==> src/rtl/uart_pkg.sv <==
// Shared definitions for the UART receive port: default register addresses,
// CON register bit positions and the receive shifter state encoding.
package uart_pkg;

    localparam logic [31:0] RXD_ADDR_DEF = 32'h4000_001C;
    localparam logic [31:0] CON_ADDR_DEF = 32'h4000_0020;

    localparam int unsigned CON_VALID = 0;
    localparam int unsigned CON_OVR   = 1;
    localparam int unsigned CON_FERR  = 2;
    localparam int unsigned CON_IE    = 3;

    typedef enum logic [2:0] {
        ST_IDLE,
        ST_START,
        ST_DATA,
        ST_STOP,
        ST_BREAK
    } rx_state_e;

endpackage

==> src/rtl/uart_rx_shifter.sv <==
// 8N1 deserializer: two-flop input synchronizer, bit-timing counter and
// receive FSM. Emits one-cycle byte_valid / frame_err pulses.
module uart_rx_shifter
    import uart_pkg::*;
#(
    parameter int unsigned CLKS_PER_BIT = 5208
) (
    input  logic       sysclk,
    input  logic       reset,
    input  logic       rx_i,
    output logic       byte_valid_o,
    output logic [7:0] byte_data_o,
    output logic       frame_err_pulse_o
);

    localparam int unsigned CNT_W = $clog2(CLKS_PER_BIT);
    localparam logic [CNT_W-1:0] BIT_LAST = CNT_W'(CLKS_PER_BIT - 1);
    // Edge detection and START entry each take a cycle, so stopping two short
    // of half a bit puts the start-bit check half a bit after rx_s fell.
    localparam logic [CNT_W-1:0] START_LAST = CNT_W'(CLKS_PER_BIT / 2 - 2);

    logic sync1_q, rx_s_q;
    logic warm_q, armed_q;

    rx_state_e        state_q, state_d;
    logic [CNT_W-1:0] cnt_q, cnt_d;
    logic [2:0]       bit_q, bit_d;
    logic [7:0]       shift_q, shift_d;
    logic             byte_valid_q, byte_valid_d;
    logic             ferr_q, ferr_d;

    // armed_q only rises once the line has been seen high after reset, so a
    // line that is already low when reset releases cannot fake a start bit.
    always_ff @(posedge sysclk or negedge reset) begin
        if (!reset) begin
            sync1_q <= 1'b1;
            rx_s_q  <= 1'b1;
            warm_q  <= 1'b0;
            armed_q <= 1'b0;
        end else begin
            sync1_q <= rx_i;
            rx_s_q  <= sync1_q;
            warm_q  <= 1'b1;
            armed_q <= armed_q | (warm_q & sync1_q);
        end
    end

    // NOTE: state registers take only non-blocking assignments; all next-state
    // decisions live in the combinational block below.
    always_ff @(posedge sysclk or negedge reset) begin
        if (!reset) begin
            state_q      <= ST_IDLE;
            cnt_q        <= '0;
            bit_q        <= '0;
            shift_q      <= '0;
            byte_valid_q <= 1'b0;
            ferr_q       <= 1'b0;
        end else begin
            state_q      <= state_d;
            cnt_q        <= cnt_d;
            bit_q        <= bit_d;
            shift_q      <= shift_d;
            byte_valid_q <= byte_valid_d;
            ferr_q       <= ferr_d;
        end
    end

    // NOTE: every output of this block gets a default first so no path can
    // leave it unassigned and infer a latch.
    always_comb begin
        state_d      = state_q;
        cnt_d        = cnt_q + 1'b1;
        bit_d        = bit_q;
        shift_d      = shift_q;
        byte_valid_d = 1'b0;
        ferr_d       = 1'b0;

        unique case (state_q)
            ST_IDLE: begin
                cnt_d = '0;
                if (armed_q && !rx_s_q) state_d = ST_START;
            end
            ST_START: begin
                if (cnt_q == START_LAST) begin
                    cnt_d   = '0;
                    bit_d   = '0;
                    state_d = rx_s_q ? ST_IDLE : ST_DATA;
                end
            end
            ST_DATA: begin
                if (cnt_q == BIT_LAST) begin
                    cnt_d   = '0;
                    shift_d = {rx_s_q, shift_q[7:1]};
                    bit_d   = bit_q + 1'b1;
                    if (bit_q == 3'd7) state_d = ST_STOP;
                end
            end
            ST_STOP: begin
                if (cnt_q == BIT_LAST) begin
                    cnt_d = '0;
                    if (rx_s_q) begin
                        byte_valid_d = 1'b1;
                        state_d      = ST_IDLE;
                    end else begin
                        ferr_d  = 1'b1;
                        state_d = ST_BREAK;
                    end
                end
            end
            ST_BREAK: begin
                cnt_d = '0;
                if (rx_s_q) state_d = ST_IDLE;
            end
            default: state_d = ST_IDLE;
        endcase
    end

    assign byte_valid_o      = byte_valid_q;
    assign byte_data_o       = shift_q;
    assign frame_err_pulse_o = ferr_q;

endmodule

==> src/rtl/uart_rx_port.sv <==
// Memory-mapped UART receiver: RXD/CON registers, receive buffer and IRQ.
// Define UART_RX_FIFO_EN for a 4-entry FIFO; otherwise one holding register.
module uart_rx_port
    import uart_pkg::*;
#(
    parameter int unsigned CLKS_PER_BIT = 5208,
    parameter logic [31:0] RXD_ADDR     = RXD_ADDR_DEF,
    parameter logic [31:0] CON_ADDR     = CON_ADDR_DEF
) (
    input  logic        sysclk,
    input  logic        reset,
    input  logic        UART_RX,
    input  logic        rd,
    input  logic        wr,
    input  logic [31:0] addr,
    input  logic [31:0] wdata,
    output logic [31:0] rdata,
    output logic        rx_irq
);

    logic       byte_valid, frame_err_pulse;
    logic [7:0] byte_data;
    logic       rx_valid, full;
    logic [7:0] head;
    logic       rxd_hit, con_hit, pop, con_wr, push_ok, overrun_evt;
    logic       overrun_q, overrun_d, frame_err_q, frame_err_d, irq_en_q, irq_en_d;
    logic       unused_wdata;

    uart_rx_shifter #(
        .CLKS_PER_BIT(CLKS_PER_BIT)
    ) u_shifter (
        .sysclk            (sysclk),
        .reset             (reset),
        .rx_i              (UART_RX),
        .byte_valid_o      (byte_valid),
        .byte_data_o       (byte_data),
        .frame_err_pulse_o (frame_err_pulse)
    );

    assign rxd_hit = (addr == RXD_ADDR);
    assign con_hit = (addr == CON_ADDR);
    assign pop     = rd & rxd_hit & rx_valid;
    assign con_wr  = wr & con_hit;

    // A pop on the same edge frees the slot, so a full buffer still accepts.
    assign push_ok     = byte_valid & (~full | pop);
    assign overrun_evt = byte_valid & full & ~pop;

`ifdef UART_RX_FIFO_EN
    logic [7:0] mem_q [4];
    logic [1:0] wptr_q, rptr_q;
    logic [2:0] cnt_q;

    assign rx_valid = (cnt_q != 3'd0);
    assign full     = (cnt_q == 3'd4);
    assign head     = mem_q[rptr_q];

    // NOTE: the storage array has no reset; pointers and count alone decide
    // which entries are meaningful.
    always_ff @(posedge sysclk) begin
        if (push_ok) mem_q[wptr_q] <= byte_data;
    end

    always_ff @(posedge sysclk or negedge reset) begin
        if (!reset) begin
            wptr_q <= '0;
            rptr_q <= '0;
            cnt_q  <= '0;
        end else begin
            if (push_ok) wptr_q <= wptr_q + 2'd1;
            if (pop)     rptr_q <= rptr_q + 2'd1;
            cnt_q <= cnt_q + {2'b00, push_ok} - {2'b00, pop};
        end
    end
`else
    logic [7:0] hold_q;
    logic       hold_vld_q;

    assign rx_valid = hold_vld_q;
    assign full     = hold_vld_q;
    assign head     = hold_q;

    always_ff @(posedge sysclk or negedge reset) begin
        if (!reset) begin
            hold_q     <= '0;
            hold_vld_q <= 1'b0;
        end else if (push_ok) begin
            hold_q     <= byte_data;
            hold_vld_q <= 1'b1;
        end else if (pop) begin
            hold_vld_q <= 1'b0;
        end
    end
`endif

    // Clears are applied first so a flag set on the same edge survives.
    always_comb begin
        overrun_d   = overrun_q;
        frame_err_d = frame_err_q;
        irq_en_d    = irq_en_q;
        if (con_wr) begin
            if (wdata[CON_OVR])  overrun_d   = 1'b0;
            if (wdata[CON_FERR]) frame_err_d = 1'b0;
            irq_en_d = wdata[CON_IE];
        end
        if (overrun_evt)     overrun_d   = 1'b1;
        if (frame_err_pulse) frame_err_d = 1'b1;
    end

    always_ff @(posedge sysclk or negedge reset) begin
        if (!reset) begin
            overrun_q   <= 1'b0;
            frame_err_q <= 1'b0;
            irq_en_q    <= 1'b0;
        end else begin
            overrun_q   <= overrun_d;
            frame_err_q <= frame_err_d;
            irq_en_q    <= irq_en_d;
        end
    end

    always_comb begin
        rdata = '0;
        if (rd && rxd_hit && rx_valid) begin
            rdata[7:0] = head;
        end else if (rd && con_hit) begin
            rdata[CON_VALID] = rx_valid;
            rdata[CON_OVR]   = overrun_q;
            rdata[CON_FERR]  = frame_err_q;
            rdata[CON_IE]    = irq_en_q;
        end
    end

    assign rx_irq = irq_en_q & rx_valid;

    // Bit 0 of CON is read-only and the upper write bits have no meaning.
    assign unused_wdata = ^{wdata[31:4], wdata[0]};

endmodule

==> config.mk <==
export PLATFORM = asap7
export DESIGN_NAME = uart_rx_port
export DESIGN_NICKNAME = d
export VERILOG_FILES = /design/src/rtl/uart_pkg.sv /design/src/rtl/uart_rx_shifter.sv /design/src/rtl/uart_rx_port.sv
export SDC_FILE = /design/constraint.sdc
export NUM_CORES = 1
export LEC_CHECK = 0
export BUFFER_PORTS_ARGS = -buffer_cell BUFx2_ASAP7_75t_R
export CORE_ASPECT_RATIO = 0.5
export CORE_UTILIZATION = 25
export CORNER = BC
export CTS_BUF_LIST = BUFx8_ASAP7_75t_R
export CTS_CLUSTER_DIAMETER = 8
export DETAILED_ROUTE_END_ITERATION = 6
export GPL_ROUTABILITY_DRIVEN = 0
export MAX_ROUTING_LAYER = M5
export PLACE_DENSITY_LB_ADDON = 0.25
export SYNTH_ARGS = -nofsm -noshare
export SYNTH_HDL_FRONTEND = slang
export SYNTH_SLANG_ARGS = --single-unit
==> constraint.sdc <==
# times in ps, capacitances in fF
create_clock -name sysclk -period 283 [get_ports sysclk]
set_clock_uncertainty 15 [all_clocks]
set_input_delay 28.3 -clock sysclk [delete_from_list [all_inputs] [get_ports sysclk]]
set_output_delay 28.3 -clock sysclk [all_outputs]
set_load 0.5 [all_outputs]
After elaboration in Yosys (flattened, before gate mapping)
Cells that the tools add are included.
{"block": "op_classes", "addsub": 2, "mul": 0, "div_mod_pow": 0, "order_cmp": 0, "eq_ne": 15, "n_shift": 0, "mux": 32, "bitwise": 12, "reduce_logical": 19}
{"op": "$eq A32 B31 Y1 const B", "count": 2}
{"op": "$pmux W13 S3", "count": 1}
{"op": "$mux W3", "count": 9}
{"op": "$mux W13", "count": 2}
{"op": "$pmux W3 S5", "count": 1}
{"op": "$mux W1", "count": 14}
{"op": "$add A13 B1 Y13 const B", "count": 1}
{"op": "$eq A13 B12 Y1 const B", "count": 1}
{"op": "$eq A13 B13 Y1 const B", "count": 1}
{"op": "$mux W4", "count": 3}
{"op": "$ne A2 B1 Y1 const B", "count": 6}
{"op": "$reduce_bool A2 Y1", "count": 6}
{"op": "$and A1 B1 Y1", "count": 8}
{"op": "$eq A3 B2 Y1 const B", "count": 2}
{"op": "$eq A3 B3 Y1 const B", "count": 2}
{"op": "$pmux W3 S2", "count": 1}
{"op": "$reduce_and A2 Y1", "count": 3}
{"op": "$reduce_and A6 Y1", "count": 1}
{"op": "$logic_and A1 B1 Y1", "count": 4}
{"op": "$reduce_or A2 Y1", "count": 2}
{"op": "$add A3 B1 Y3 const B", "count": 1}
{"op": "$eq A3 B1 Y1 const B", "count": 1}
{"op": "$logic_not A3 Y1", "count": 1}
{"op": "$reduce_and A3 Y1", "count": 1}
{"op": "4 further kinds", "count": 6}
{"block": "totals", "register_bits": 45, "latch_bits": 0, "ramBits": 0, "romBits": 0, "input_bits": 69, "out_inout_bits": 33, "elab_cells": 95, "memories": 0}

Depth between registers and ports, before layout
Gate-level depths: netlist (run 1).
{"block": "depth", "ltp_word": 7, "ltp_mapped": 7, "depth_no_buf": 5}

Modules after synthesis
A second synthesis (run 1) with hierarchy kept.
{"block": "unflattened", "cells_unflattened": 286, "area_unflattened_um2": 38.666}
{"module": "uart_rx_shifter", "instances": 1, "cells_each": 152, "area_each_um2": 23.197, "seq_area_each_um2": 12.510}
{"module": "uart_rx_port", "instances": 1, "cells_each": 134, "area_each_um2": 15.469, "seq_area_each_um2": 4.549}

Least setup slack after synthesis (run 1)
Ideal clock, no wire load.
{"block": "synth_timing", "path_kind": "register to register", "from": "reg u_shifter.cnt_q[2]", "to": "reg u_shifter.cnt_q[11]", "setup_time_ps": 14.8, "arrival_time_ps": 201.3, "t_required_ps": 253.2, "slack_ps": 51.9, "path_stages_with_launch": 7, "path_buffers": 1, "period_less_slack_ps": 231.1, "cell_sequence": "DFFASRHQNx1 > OR5x1 > OR4x1 > BUFx3 > OR3x1 > OAI21x1 > OA211x2"}
{"block": "synth_via", "elab_chain_cells": 3, "elab_cells_between_ends": 6, "classes_between": "1 x add/sub; 2 x eq/ne; 3 x mux"}
{"item": "from (decl)", "line": "uart_rx_shifter.sv:26", "rtl": "logic [CNT_W-1:0] cnt_q, cnt_d;"}
{"item": "from (signal assigned)", "line": "uart_rx_shifter.sv:60", "rtl": "cnt_q <= cnt_d;"}
{"item": "$add A13 B1 Y13 (tied with other cells)", "line": "uart_rx_shifter.sv:72", "rtl": "cnt_d = cnt_q + 1'b1;"}
{"item": "$mux W13, on equally long branches", "line": "uart_rx_shifter.sv:91, uart_rx_shifter.sv:99, uart_rx_shifter.sv:84"}
{"item": "$pmux W13 S3 *", "line": "uart_rx_shifter.sv:78", "rtl": "unique case (state_q)"}
{"item": "via u_shifter.cnt_d[11]", "line": "uart_rx_shifter.sv:26"}
Mark *: on every way through the listed nets, which the timed path passes. The rest lies on a longest branch.
A chain may end at the register's enable or synchronous reset.

Worst setup path after layout (run 1)
{"block": "layout_timing", "from": "reg hold_vld_q, in the netlist full", "to": "out rdata[1]"}
{"block": "layout_via", "elab_chain_cells": 2}
{"item": "from (decl)", "line": "uart_rx_port.sv:77", "rtl": "logic hold_vld_q;"}
{"item": "from (signal assigned)", "line": "uart_rx_port.sv:86", "rtl": "hold_vld_q <= 1'b0;"}
{"item": "from (signal assigned)", "line": "uart_rx_port.sv:89", "rtl": "hold_vld_q <= 1'b1;"}
{"item": "from (signal assigned)", "line": "uart_rx_port.sv:91", "rtl": "hold_vld_q <= 1'b0;"}
{"item": "$logic_and A1 B1 Y1", "line": "uart_rx_port.sv:124", "rtl": "if (rd && rxd_hit && rx_valid) begin"}
{"item": "$mux W4", "line": "uart_rx_port.sv:124"}
{"item": "to (decl)", "line": "uart_rx_port.sv:17", "rtl": "output logic [31:0] rdata,"}
Every way passes these cells.

==> results_dict.tcl, run 1 <==
set metrics [dict create \
    status "finished clean" \
    dp.cells 433 \
    min_path_type "in2async" \
    startpoint_type "register" \
    clockBufferDepth 2 \
    drt_pass1_iterations 4 \
    crit_buf_inv 2 \
    grt_start_max_net_pins 32 \
    rr_endpoint "u_shifter.cnt_q[11]$_DFF_PN0_" \
    critical_path_class "reg2out" \
    drt-initial-drc-count 33 \
    synth_area_um2 38.74 \
    wl_um 781 \
    initial_core_util 0.2555 \
    die_y_um 10.80 \
    syn_inst 279 \
    cts_tree "done" \
    cpLargestDelayFamily "simple AND/OR/NAND/NOR gates" \
    fin_cells 447 \
    die_width_um 19.60 \
    rsz0062_at_grt "no" \
    numPortBuffers 48 \
    synth_area_leaders "DFFASRHQNx1 (44%), NAND2x1 (9.3%), BUFx2 (4.9%), AND2x2 (3.8%), OR4x1 (3.7%)" \
    finalSetupViolCount 0 \
    yosys.area.top_type_share 0.4403 \
    crit_fanout 10 \
    layout_setup_ws_ps 11.71 \
    place_hpwl_um 596.5 \
    ys_seq_area_frac 0.4403 \
    worst_pin_slew_ps 110.5 \
    clkTransAtPathRegs_ps 15 \
    grt_pass1_wl_um 1271 \
    post-route-util 0.3080 \
    cp_cell_sequence "INVx1 > AND3x1 > NAND2x1 > OAI22x1 > BUFx2" \
    ios 102 \
    track_usage 0.06001 \
    peakVddDrop_uv 2346 \
    stdcell_area_um2 46.70 \
    slew_headroom 0.6546 \
    insertion_delay_ps 38 \
    fmax_mhz 3686 \
    nets 451 \
    synth_top_area_cell "DFFASRHQNx1" \
    wl_per_cell_um 1.747 \
    drive_gt1_frac 0.2872 \
    reg2reg_from "u_shifter.cnt_q[0]$_DFF_PN0_" \
    route.vias.total 2693 \
    hold_violations 0 \
    cts_resized 0 \
    drc 0 \
    clock-sinks 45 \
    place_ws_ps 19.71 \
    r2r_cells 5 \
    syn-mean-instance-area_um2 0.1388 \
    cts_max_level 2 \
    slowest_delay_ps 55 \
    powerDensity_nw_per_um2 11970 \
    cts_hold_buf 6 \
    viasPerCell 6.025 \
    root_buffer "BUFx8" \
    rrSetupSlack_ps 20 \
    cp-end-kind "output port" \
    grt_pass1_vias 2617 \
    placedInstanceArea_um2 45.13 \
    cts-buffers-inserted 5 \
    power_leakage_nw 22.16 \
    ys_ff_latch 45 \
    arrival_ps 228 \
    period_needed_ps 271.3 \
    gr-total-overflow 0 \
    maxSlewViolCount 0 \
    area_growth_pct 20.55 \
    required_ps 240 \
    diodes 0 \
    hold_ws_ps 1.455 \
    ant_nets 0 \
    fp-row-count 32 \
    postCtsSetupBuffers 0 \
    synth_warnings 1 \
    core_area_um2 151.6 \
    fin_crit_sh 0.9586 \
    total_power_mw 0.5590 \
    drv_cap 0 \
    fin_tns_setup_ps 0 \
    synthDistinctLibCells 32 \
    cp_slowest_cell "DFFASRHQNx1" \
    die_area_um2 211.8 \
]
==> power breakdown <==
part / leakage, nW / internal, mW / switching [mW] / total, mW
Combinational: 16.5 / 0.0868 / 0.0892 / 0.176
Sequential: 4.73 / 0.176 / 0.0279 / 0.204
Clock: 0.957 / 0.0872 / 0.0917 / 0.179
Total: 22.2 / 0.350 / 0.209 / 0.559
==> registers in the layout, summed over array words and instances (netlist names), 3 cells and up <==
name and flops:
head 8, u_shifter.bit_q 3, u_shifter.byte_data_o 8, u_shifter.cnt_q 13, u_shifter.state_q 3
==> cell usage after synthesis <==
cell type	n
DFFASRHQNx1	45
NAND2x1	41
BUFx2	26
INVx1	18
AND2x2	17
AND3x1	14
AO21x1	14
OR4x1	14
NOR2x1	11
OA211x2	9
OR5x1	9
AOI21x1	8
OR3x1	8
OA21x2	7
OAI21x1	6
NOR3x1	4
OAI22x1	4
OR2x2	4
BUFx3	3
AND4x1	2
AND5x1	2
OR2x4	2
XOR2x2	2
AO221x1	1
AO221x2	1
AO32x1	1
BUFx6f	1
OA22x2	1
OR5x2	1
TIEHIx1	1
TIELOx1	1
XNOR2x1	1
==> logic make-up after synthesis <==
logic type	count (synthesis)	synth area share
flops	45	0.4403
xor+xnor	3	0.01280
compound gates	52	0.1490
simple gates	129	0.3158
other cells	2	0.002258
buf+inv	48	0.07979
==> cell type report <==
type / count / area (µm²)
Clock buffer: 5 / 0.8748
Sequential cell: 45 / 17.06
Inverter: 18 / 0.7873
Timing Repair Buffer: 58 / 4.287
Fill cell: 751 / 104.9
Tie cell: 70 / 3.062
Multi-Input combinational cell: 184 / 18.50
Clock inverter: 3 / 0.2624
Tap cell: 64 / 1.866
==> worst max path at each step <==
stage / start / to / depth (start not counted)
4_1_cts: full$_DFFE_PN0P_ / rdata[1] / 5
3_5_place_dp: u_shifter.cnt_q[0]$_DFF_PN0_ / u_shifter.cnt_q[11]$_DFF_PN0_ / 5
3_3_place_gp: u_shifter.cnt_q[0]$_DFF_PN0_ / u_shifter.cnt_q[11]$_DFF_PN0_ / 5
6_report: full$_DFFE_PN0P_ / rdata[1] / 5
2_1_floorplan: u_shifter.cnt_q[2]$_DFF_PN0_ / u_shifter.cnt_q[11]$_DFF_PN0_ / 6
5_1_grt: full$_DFFE_PN0P_ / rdata[1] / 5
==> cells in the final DEF (no fill, tap or decap), types with 4 or more instances in the layout <==
cell type     n
OR4x1        14
OA211x2       9
BUFx2        54
NOR2x1       11
AND3x1       14
OAI21x1       6
AOI21x1       8
OR3x1         8
INVx1        18
NAND2x1      41
BUFx3         4
DFFASRHQNx1  45
OR5x1         9
OR2x2         4
OA21x2        7
TIEHIx1      46
NOR3x1        4
OAI22x1       4
AND2x2       17
TIELOx1      24
AO21x1       14
BUFx8         5
==> per-layer routing <==
metal	share of wire	vias up	track usage	routed length (µm)
M2	0.48	1472	0.1168	371
M6	0	0	-	0
M4	0.074	18	0.01324	58
M5	0.023	0	0.01026	18
M7	0	-	-	0
M3	0.43	117	0.08415	334
M1	-	1086	-	-
Power figures use the tool's default switching activity.
==> inputs of run 2 (changes only) <==
- ABC_AREA: unset -> 1
==> run 2 against run 1 <==
  * Routed wire length grew 6.5%
  * Clock-buffer cell count unchanged
  * Via count grew 9.0%
  * Largest power group is now combinational cells
  * Clock power decreased by 3%
  * Critical path depth rose by 3
  * Fmax increased by 0.58%
  * Cell area rose by 17%
  * Power rose by 7.4%
  * Core utilization decreased by 0.85 points
  * Global-route usage fell by 0.60 points
  * Critical endpoint is now rdata[7]
==> results_dict.tcl, run 2 <==
set metrics [dict create \
    postCtsSetupBuffers 0 \
    worst_pin_slew_ps 84.79 \
    min_path_type "in2reg" \
    fin_crit_sh 0.9531 \
    clkTransAtPathRegs_ps 13 \
    grt_start_max_net_pins 24 \
    drt-initial-drc-count 55 \
    route.vias.total 2935 \
    cp_slowest_cell "DFFASRHQNx1" \
    grt_pass1_wl_um 1374 \
    syn_inst 360 \
    wl_um 832 \
    nets 533 \
    hold_violations 0 \
    grt_pass1_vias 2894 \
    place_hpwl_um 648 \
    largest_reg_flops 13 \
    root_buffer "BUFx8" \
    synthXorXnorAreaFrac 0.02726 \
    synth_fa_ha_area_frac 0 \
    gr-total-overflow 0 \
    rsz0062_at_grt "no" \
    ios 102 \
    peakVddDrop_uv 3116 \
    required_ps 240 \
    fp-row-count 35 \
    synth_comb_area_leader "simple AND/OR/NAND/NOR gates" \
    switchingPower_mw 0.2730 \
    cts_resized 0 \
    ant_nets 0 \
    async_flop_share 1.000 \
    fmax_mhz 3708 \
    regMostFlops "u_shifter.cnt_q" \
    insertion_delay_ps 38 \
    synth_simple_gate_area_frac 0.3665 \
    cp-end-kind "output port" \
    wl_per_cell_um 1.555 \
    track_usage 0.05406 \
    ys_seq_area_frac 0.3625 \
    drt_pass1_iterations 3 \
    slew_headroom 0.7350 \
    drive_gt1_frac 0.2452 \
    p_int_mw 0.3275 \
    synth-main-ff-cell "DFFASRHQNx1" \
    critical_path_class "reg2out" \
    cts-buffers-inserted 5 \
    m3_usage 0.07724 \
    die_width_um 21.40 \
    cts_tree "done" \
    m4_usage 0.01289 \
    power_leakage_nw 26.08 \
    viasPerCell 5.486 \
    slowest_delay_ps 50 \
    synth_top_area_cell "DFFASRHQNx1" \
    die_y_um 11.70 \
    p_seq_frac 0.317 \
    combPwrFrac 0.394 \
    maxSlewViolCount 0 \
    layout.cells.most_common_list "NOR2x1 (59), BUFx2 (59), INVx1 (51), NAND2x1 (46), TIEHIx1 (46)" \
    drv_cap 0 \
    sw_frac_of_total 0.4546 \
    finalSetupViolCount 0 \
    layout_setup_ws_ps 13.28 \
    period_needed_ps 269.7 \
    cts_max_level 2 \
    place_ws_ps 46.80 \
    numPortBuffers 48 \
    placedInstanceArea_um2 52.81 \
    status "finished clean" \
    synth_area_um2 47.06 \
    synth_area_leaders "DFFASRHQNx1 (36%), NOR2x1 (11%), NAND2x1 (8.6%), NAND3x1 (5.8%), OAI21x1 (5.2%)" \
    clock-sinks 45 \
    fin_tns_setup_ps 0 \
    synthDistinctLibCells 34 \
    grtUsagem2 0.1034 \
    clockBufferDepth 2 \
    initial_core_util 0.2576 \
    drc 0 \
    core_area_um2 182.7 \
    syn-mean-instance-area_um2 0.1307 \
    crit_fanout 8 \
    arrival_ps 226 \
    grt-busiest-layer "M2" \
    synth_commonest_cells "NOR2x1 (59), INVx1 (50), NAND2x1 (46), DFFASRHQNx1 (45), BUFx2 (25)" \
    diodes 0 \
    area_growth_pct 16.23 \
    ys_ff_latch 45 \
    synth-compound-area-share 0.1193 \
    cp_cell_sequence "INVx1 > NAND2x1 > INVx1 > NAND3x1 > NOR2x1 > NAND2x1 > NOR2x1 > BUFx2" \
    die_area_um2 250.5 \
    yosys.area.top_type_share 0.3625 \
    yosysMostFrequentCell "NOR2x1" \
    rrSetupSlack_ps 47 \
    stdcell_area_um2 54.70 \
    cts_hold_buf 11 \
    startpoint_type "register" \
    synth_warnings 1 \
    clkPwrFrac 0.289 \
    powerDensity_nw_per_um2 10980 \
]
==> run 2: cell type report <==
class | count | area, µm²
inverter | 57 | 2.741
tap | 70 | 2.041
timing repair buffer | 62 | 4.564
multi-input combinational | 223 | 24.14
fill | 854 | 128.0
clock inverter | 3 | 0.2187
sequential | 45 | 17.06
clock buffer | 5 | 0.8748
tie | 70 | 3.062
==> run 2: logic make-up (layout without fill, tap and decap cells) <==
kind of cell	count (synthesis)	after routing
AND/OR/NAND/NOR	165	165
flip-flops	45	45
XOR/XNOR	8	8
buffers and inverters	90	127
other	2	70
AO/OA/AOI/OAI	50	50
==> run 2: power by group through the flow <==
stage / registers (mW) / logic (mW) / clock network, mW
floorplan: 0.191 / 0.231 / 0
global placement: 0.195 / 0.236 / 0
detailed placement: 0.194 / 0.237 / 0
CTS: 0.191 / 0.240 / 0.179
global route: 0.192 / 0.250 / 0.186
finish: 0.190 / 0.237 / 0.173
==> run 2: metrics by stage <==
stage | cells | hold slack, ps | power (mW) | util
5_1_grt | 535 | 1.865 | 0.6275 | 0.2994
6_report | 535 | 1.505 | 0.6006 | 0.2994
4_1_cts | 535 | 0.4260 | 0.6095 | 0.2994
3_3_place_gp | 516 | 16.06 | 0.4303 | 0.2891
3_5_place_dp | 516 | 16.02 | 0.4307 | 0.2891
2_1_floorplan | 428 | -12.49 | 0.4218 | -
==> run 2: layer usage <==
layer	wire length (µm)	part of all wire	vias up
M7	0	0	-
M6	0	0	0
M5	22	0.026	0
M4	71	0.085	31
M3	356	0.43	113
M2	382	0.46	1574
M1	-	-	1217
==> run 2: critical path, delay by kind of cell (launching register included) <==
family	cells	cell delay (ps)
simple gates	5	96
flops	1	50
buf+inv	3	42
==> run 2: path summary, 6_finish.rpt <==
kind                                                             from                           end  depth (start not counted)
worst max-delay path                                 full$_DFFE_PN0P_                      rdata[7]                          8
worst min-delay path                                               wr       frame_err_q$_DFFE_PN0P_                          4
worst max register to register           u_shifter.cnt_q[1]$_DFF_PN0_  u_shifter.cnt_q[3]$_DFF_PN0_                          8
worst min register to register  u_shifter.frame_err_pulse_o$_DFF_PN0_       frame_err_q$_DFFE_PN0P_                          1
max in group asynchronous                                       reset          irq_en_q$_DFFE_PN0P_                          4
min in group asynchronous                                       reset  u_shifter.cnt_q[6]$_DFF_PN0_                          3
==> inputs of run 3 (changes only) <==
- BUFFER_PORTS_ARGS: -buffer_cell BUFx2_ASAP7_75t_R -> unset
- DONT_BUFFER_PORTS: unset -> 1
- REMOVE_ABC_BUFFERS: unset -> 1
==> run 3 against run 2 <==
  * Final cell count shrank 8.2%
  * Sequential power is essentially flat
  * Worst setup slack gained 13 ps
  * Routed wire length shrank 3.7%
  * Sequential cell count is the same
  * First-iteration DRC count shrank 40%
  * Die area is the same
  * Fmax grew 5.0%
  * Cell area shrank 5.4%
  * Critical path depth shrank 1
  * Sequential share of layout area grew 1.8 points
  * Critical path type unchanged
==> results_dict.tcl, run 3 (synthesis results as in run 2) <==
set metrics [dict create \
    status "finished clean" \
    diodes 0 \
    p_int_mw 0.3216 \
    regMostFlops "u_shifter.cnt_q" \
    switchingPower_mw 0.2803 \
    peakVddDrop_uv 3034 \
    cp_slowest_cell "DFFASRHQNx1" \
    min_path_type "in2async" \
    route.vias.total 2757 \
    crit_fanout 8 \
    cp_cell_sequence "INVx1 > NAND2x1 > INVx1 > NAND3x1 > NOR2x1 > NAND2x1 > NOR2x1" \
    gr-total-overflow 0 \
    fin_tns_setup_ps 0 \
    powerDensity_nw_per_um2 11630 \
    maxSlewViolCount 0 \
    clkPwrFrac 0.310 \
    drv_cap 0 \
    layout.cells.most_common_list "NOR2x1 (59), INVx1 (50), NAND2x1 (46), TIEHIx1 (46), DFFASRHQNx1 (45)" \
    period_needed_ps 257.0 \
    stdcell_area_um2 51.76 \
    numPortBuffers 0 \
    worst_pin_slew_ps 152.1 \
    arrival_ps 214 \
    place_hpwl_um 612.8 \
    n_fill_cell 863 \
    multiInputGateArea_um2 24.14 \
    grt_pass1_vias 2743 \
    critical_path_class "reg2out" \
    die_width_um 21.40 \
    ant_nets 0 \
    fin_cells 491 \
    wl_um 801 \
    fp-row-count 35 \
    insertion_delay_ps 38 \
    slew_headroom 0.5248 \
    root_buffer "BUFx8" \
    cts_max_level 2 \
    drt-initial-drc-count 33 \
    fmax_mhz 3892 \
    placedInstanceArea_um2 49.13 \
    startpoint_type "register" \
    wl_per_cell_um 1.631 \
    ios 102 \
    die_area_um2 250.5 \
    p_seq_frac 0.315 \
    power_leakage_nw 24.08 \
    combPwrFrac 0.376 \
    initial_core_util 0.2576 \
    fin_crit_sh 0.9080 \
    grt_pass1_wl_um 1329 \
    viasPerCell 5.615 \
    dp.cells 466 \
    clockBufferDepth 2 \
    grt_start_max_net_pins 46 \
    nets 489 \
    slowest_delay_ps 50 \
    seqCellArea_um2 17.06 \
    core_area_um2 182.7 \
    clock-sinks 45 \
    cts-buffers-inserted 5 \
    cts_tree "done" \
    cp-end-kind "output port" \
    finalSetupViolCount 0 \
    drt_pass1_iterations 2 \
    clkTransAtPathRegs_ps 15 \
    drc 0 \
    track_usage 0.05217 \
    rsz0062_at_grt "no" \
    drive_gt1_frac 0.1686 \
    area_growth_pct 9.976 \
    final_common_cell "NOR2x1" \
    die_y_um 11.70 \
    largest_reg_flops 13 \
    sw_frac_of_total 0.4657 \
    hold_violations 0 \
    total_power_mw 0.6019 \
    required_ps 240 \
]
## run 3: metal layers
layer | GRT usage | wire length (µm) | vias to the layer above
M1 | - | - | 1129
M2 | 0.09531 | 343 | 1489
M3 | 0.07625 | 359 | 111
M4 | 0.01320 | 70 | 28
M5 | 0.01086 | 26 | 0
M6 | - | 0 | 0
M7 | - | 0 | -
## run 3: worst paths after layout
| check | startpoint | slack, ps | end | cells past startpoint |
|---|---|---|---|---|
| min reg2reg | u_shifter.warm_q$_DFF_PN0_ | 20 | u_shifter.armed_q$_DFF_PN0_ | 1 |
| min in group sysclk | wr | 7 | irq_en_q$_DFFE_PN0P_ | 4 |
| max in group asynchronous | reset | 186 | u_shifter.sync1_q$_DFF_PN1_ | 1 |
| min | reset | 3 | u_shifter.byte_data_o[2]$_DFFE_PN0P_ | 1 |
| max reg2reg | u_shifter.cnt_q[1]$_DFF_PN0_ | 47 | u_shifter.cnt_q[12]$_DFF_PN0_ | 8 |
| max | full$_DFFE_PN0P_ | 26 | rdata[7] | 7 |
## run 3: power groups by stage
stage	logic, mW	registers (mW)	clock network, mW
after floorplan	0.200	0.191	0
after global placement	0.219	0.194	0
after detailed placement	0.218	0.194	0
after CTS	0.228	0.190	0.191
after global routing	0.240	0.190	0.197
final	0.226	0.189	0.186
## run 3: what timing repair did
item                                    CTS  global route
endpoints found under the setup margin    0             0
setup buffers                             0             0
gates resized for setup                   0             0
hold buffers                             17             0
hold endpoints to repair                 49             0
## run 3: worst max-delay path: cells and delay by family, from the launching register on
family	cells	cell delay [ps]
buffers and inverters	2	25
flip-flops	1	50
AND/OR/NAND/NOR	5	99
## run 3: layout make-up
class	instances	share of cell area
Sequential cell	45	0.3296
Multi-Input combinational cell	223	0.4665
Inverter	57	0.05296
Tie cell	70	0.05915
Tap cell	70	0.03944
Clock inverter	3	0.009859
Clock buffer	5	0.01690
Timing Repair Buffer	18	0.02563
## run 3: stage by stage
stage | utilization | hold slack (ps) | setup slack [ps]
2_1_floorplan | - | -12.49 | 68.24
3_3_place_gp | 0.2690 | -2.665 | 49.63
3_5_place_dp | 0.2690 | -2.779 | 50.11
4_1_cts | 0.2833 | 5.519 | 20.12
5_1_grt | 0.2833 | 7.065 | 11.57
6_report | 0.2833 | 2.837 | 26.04
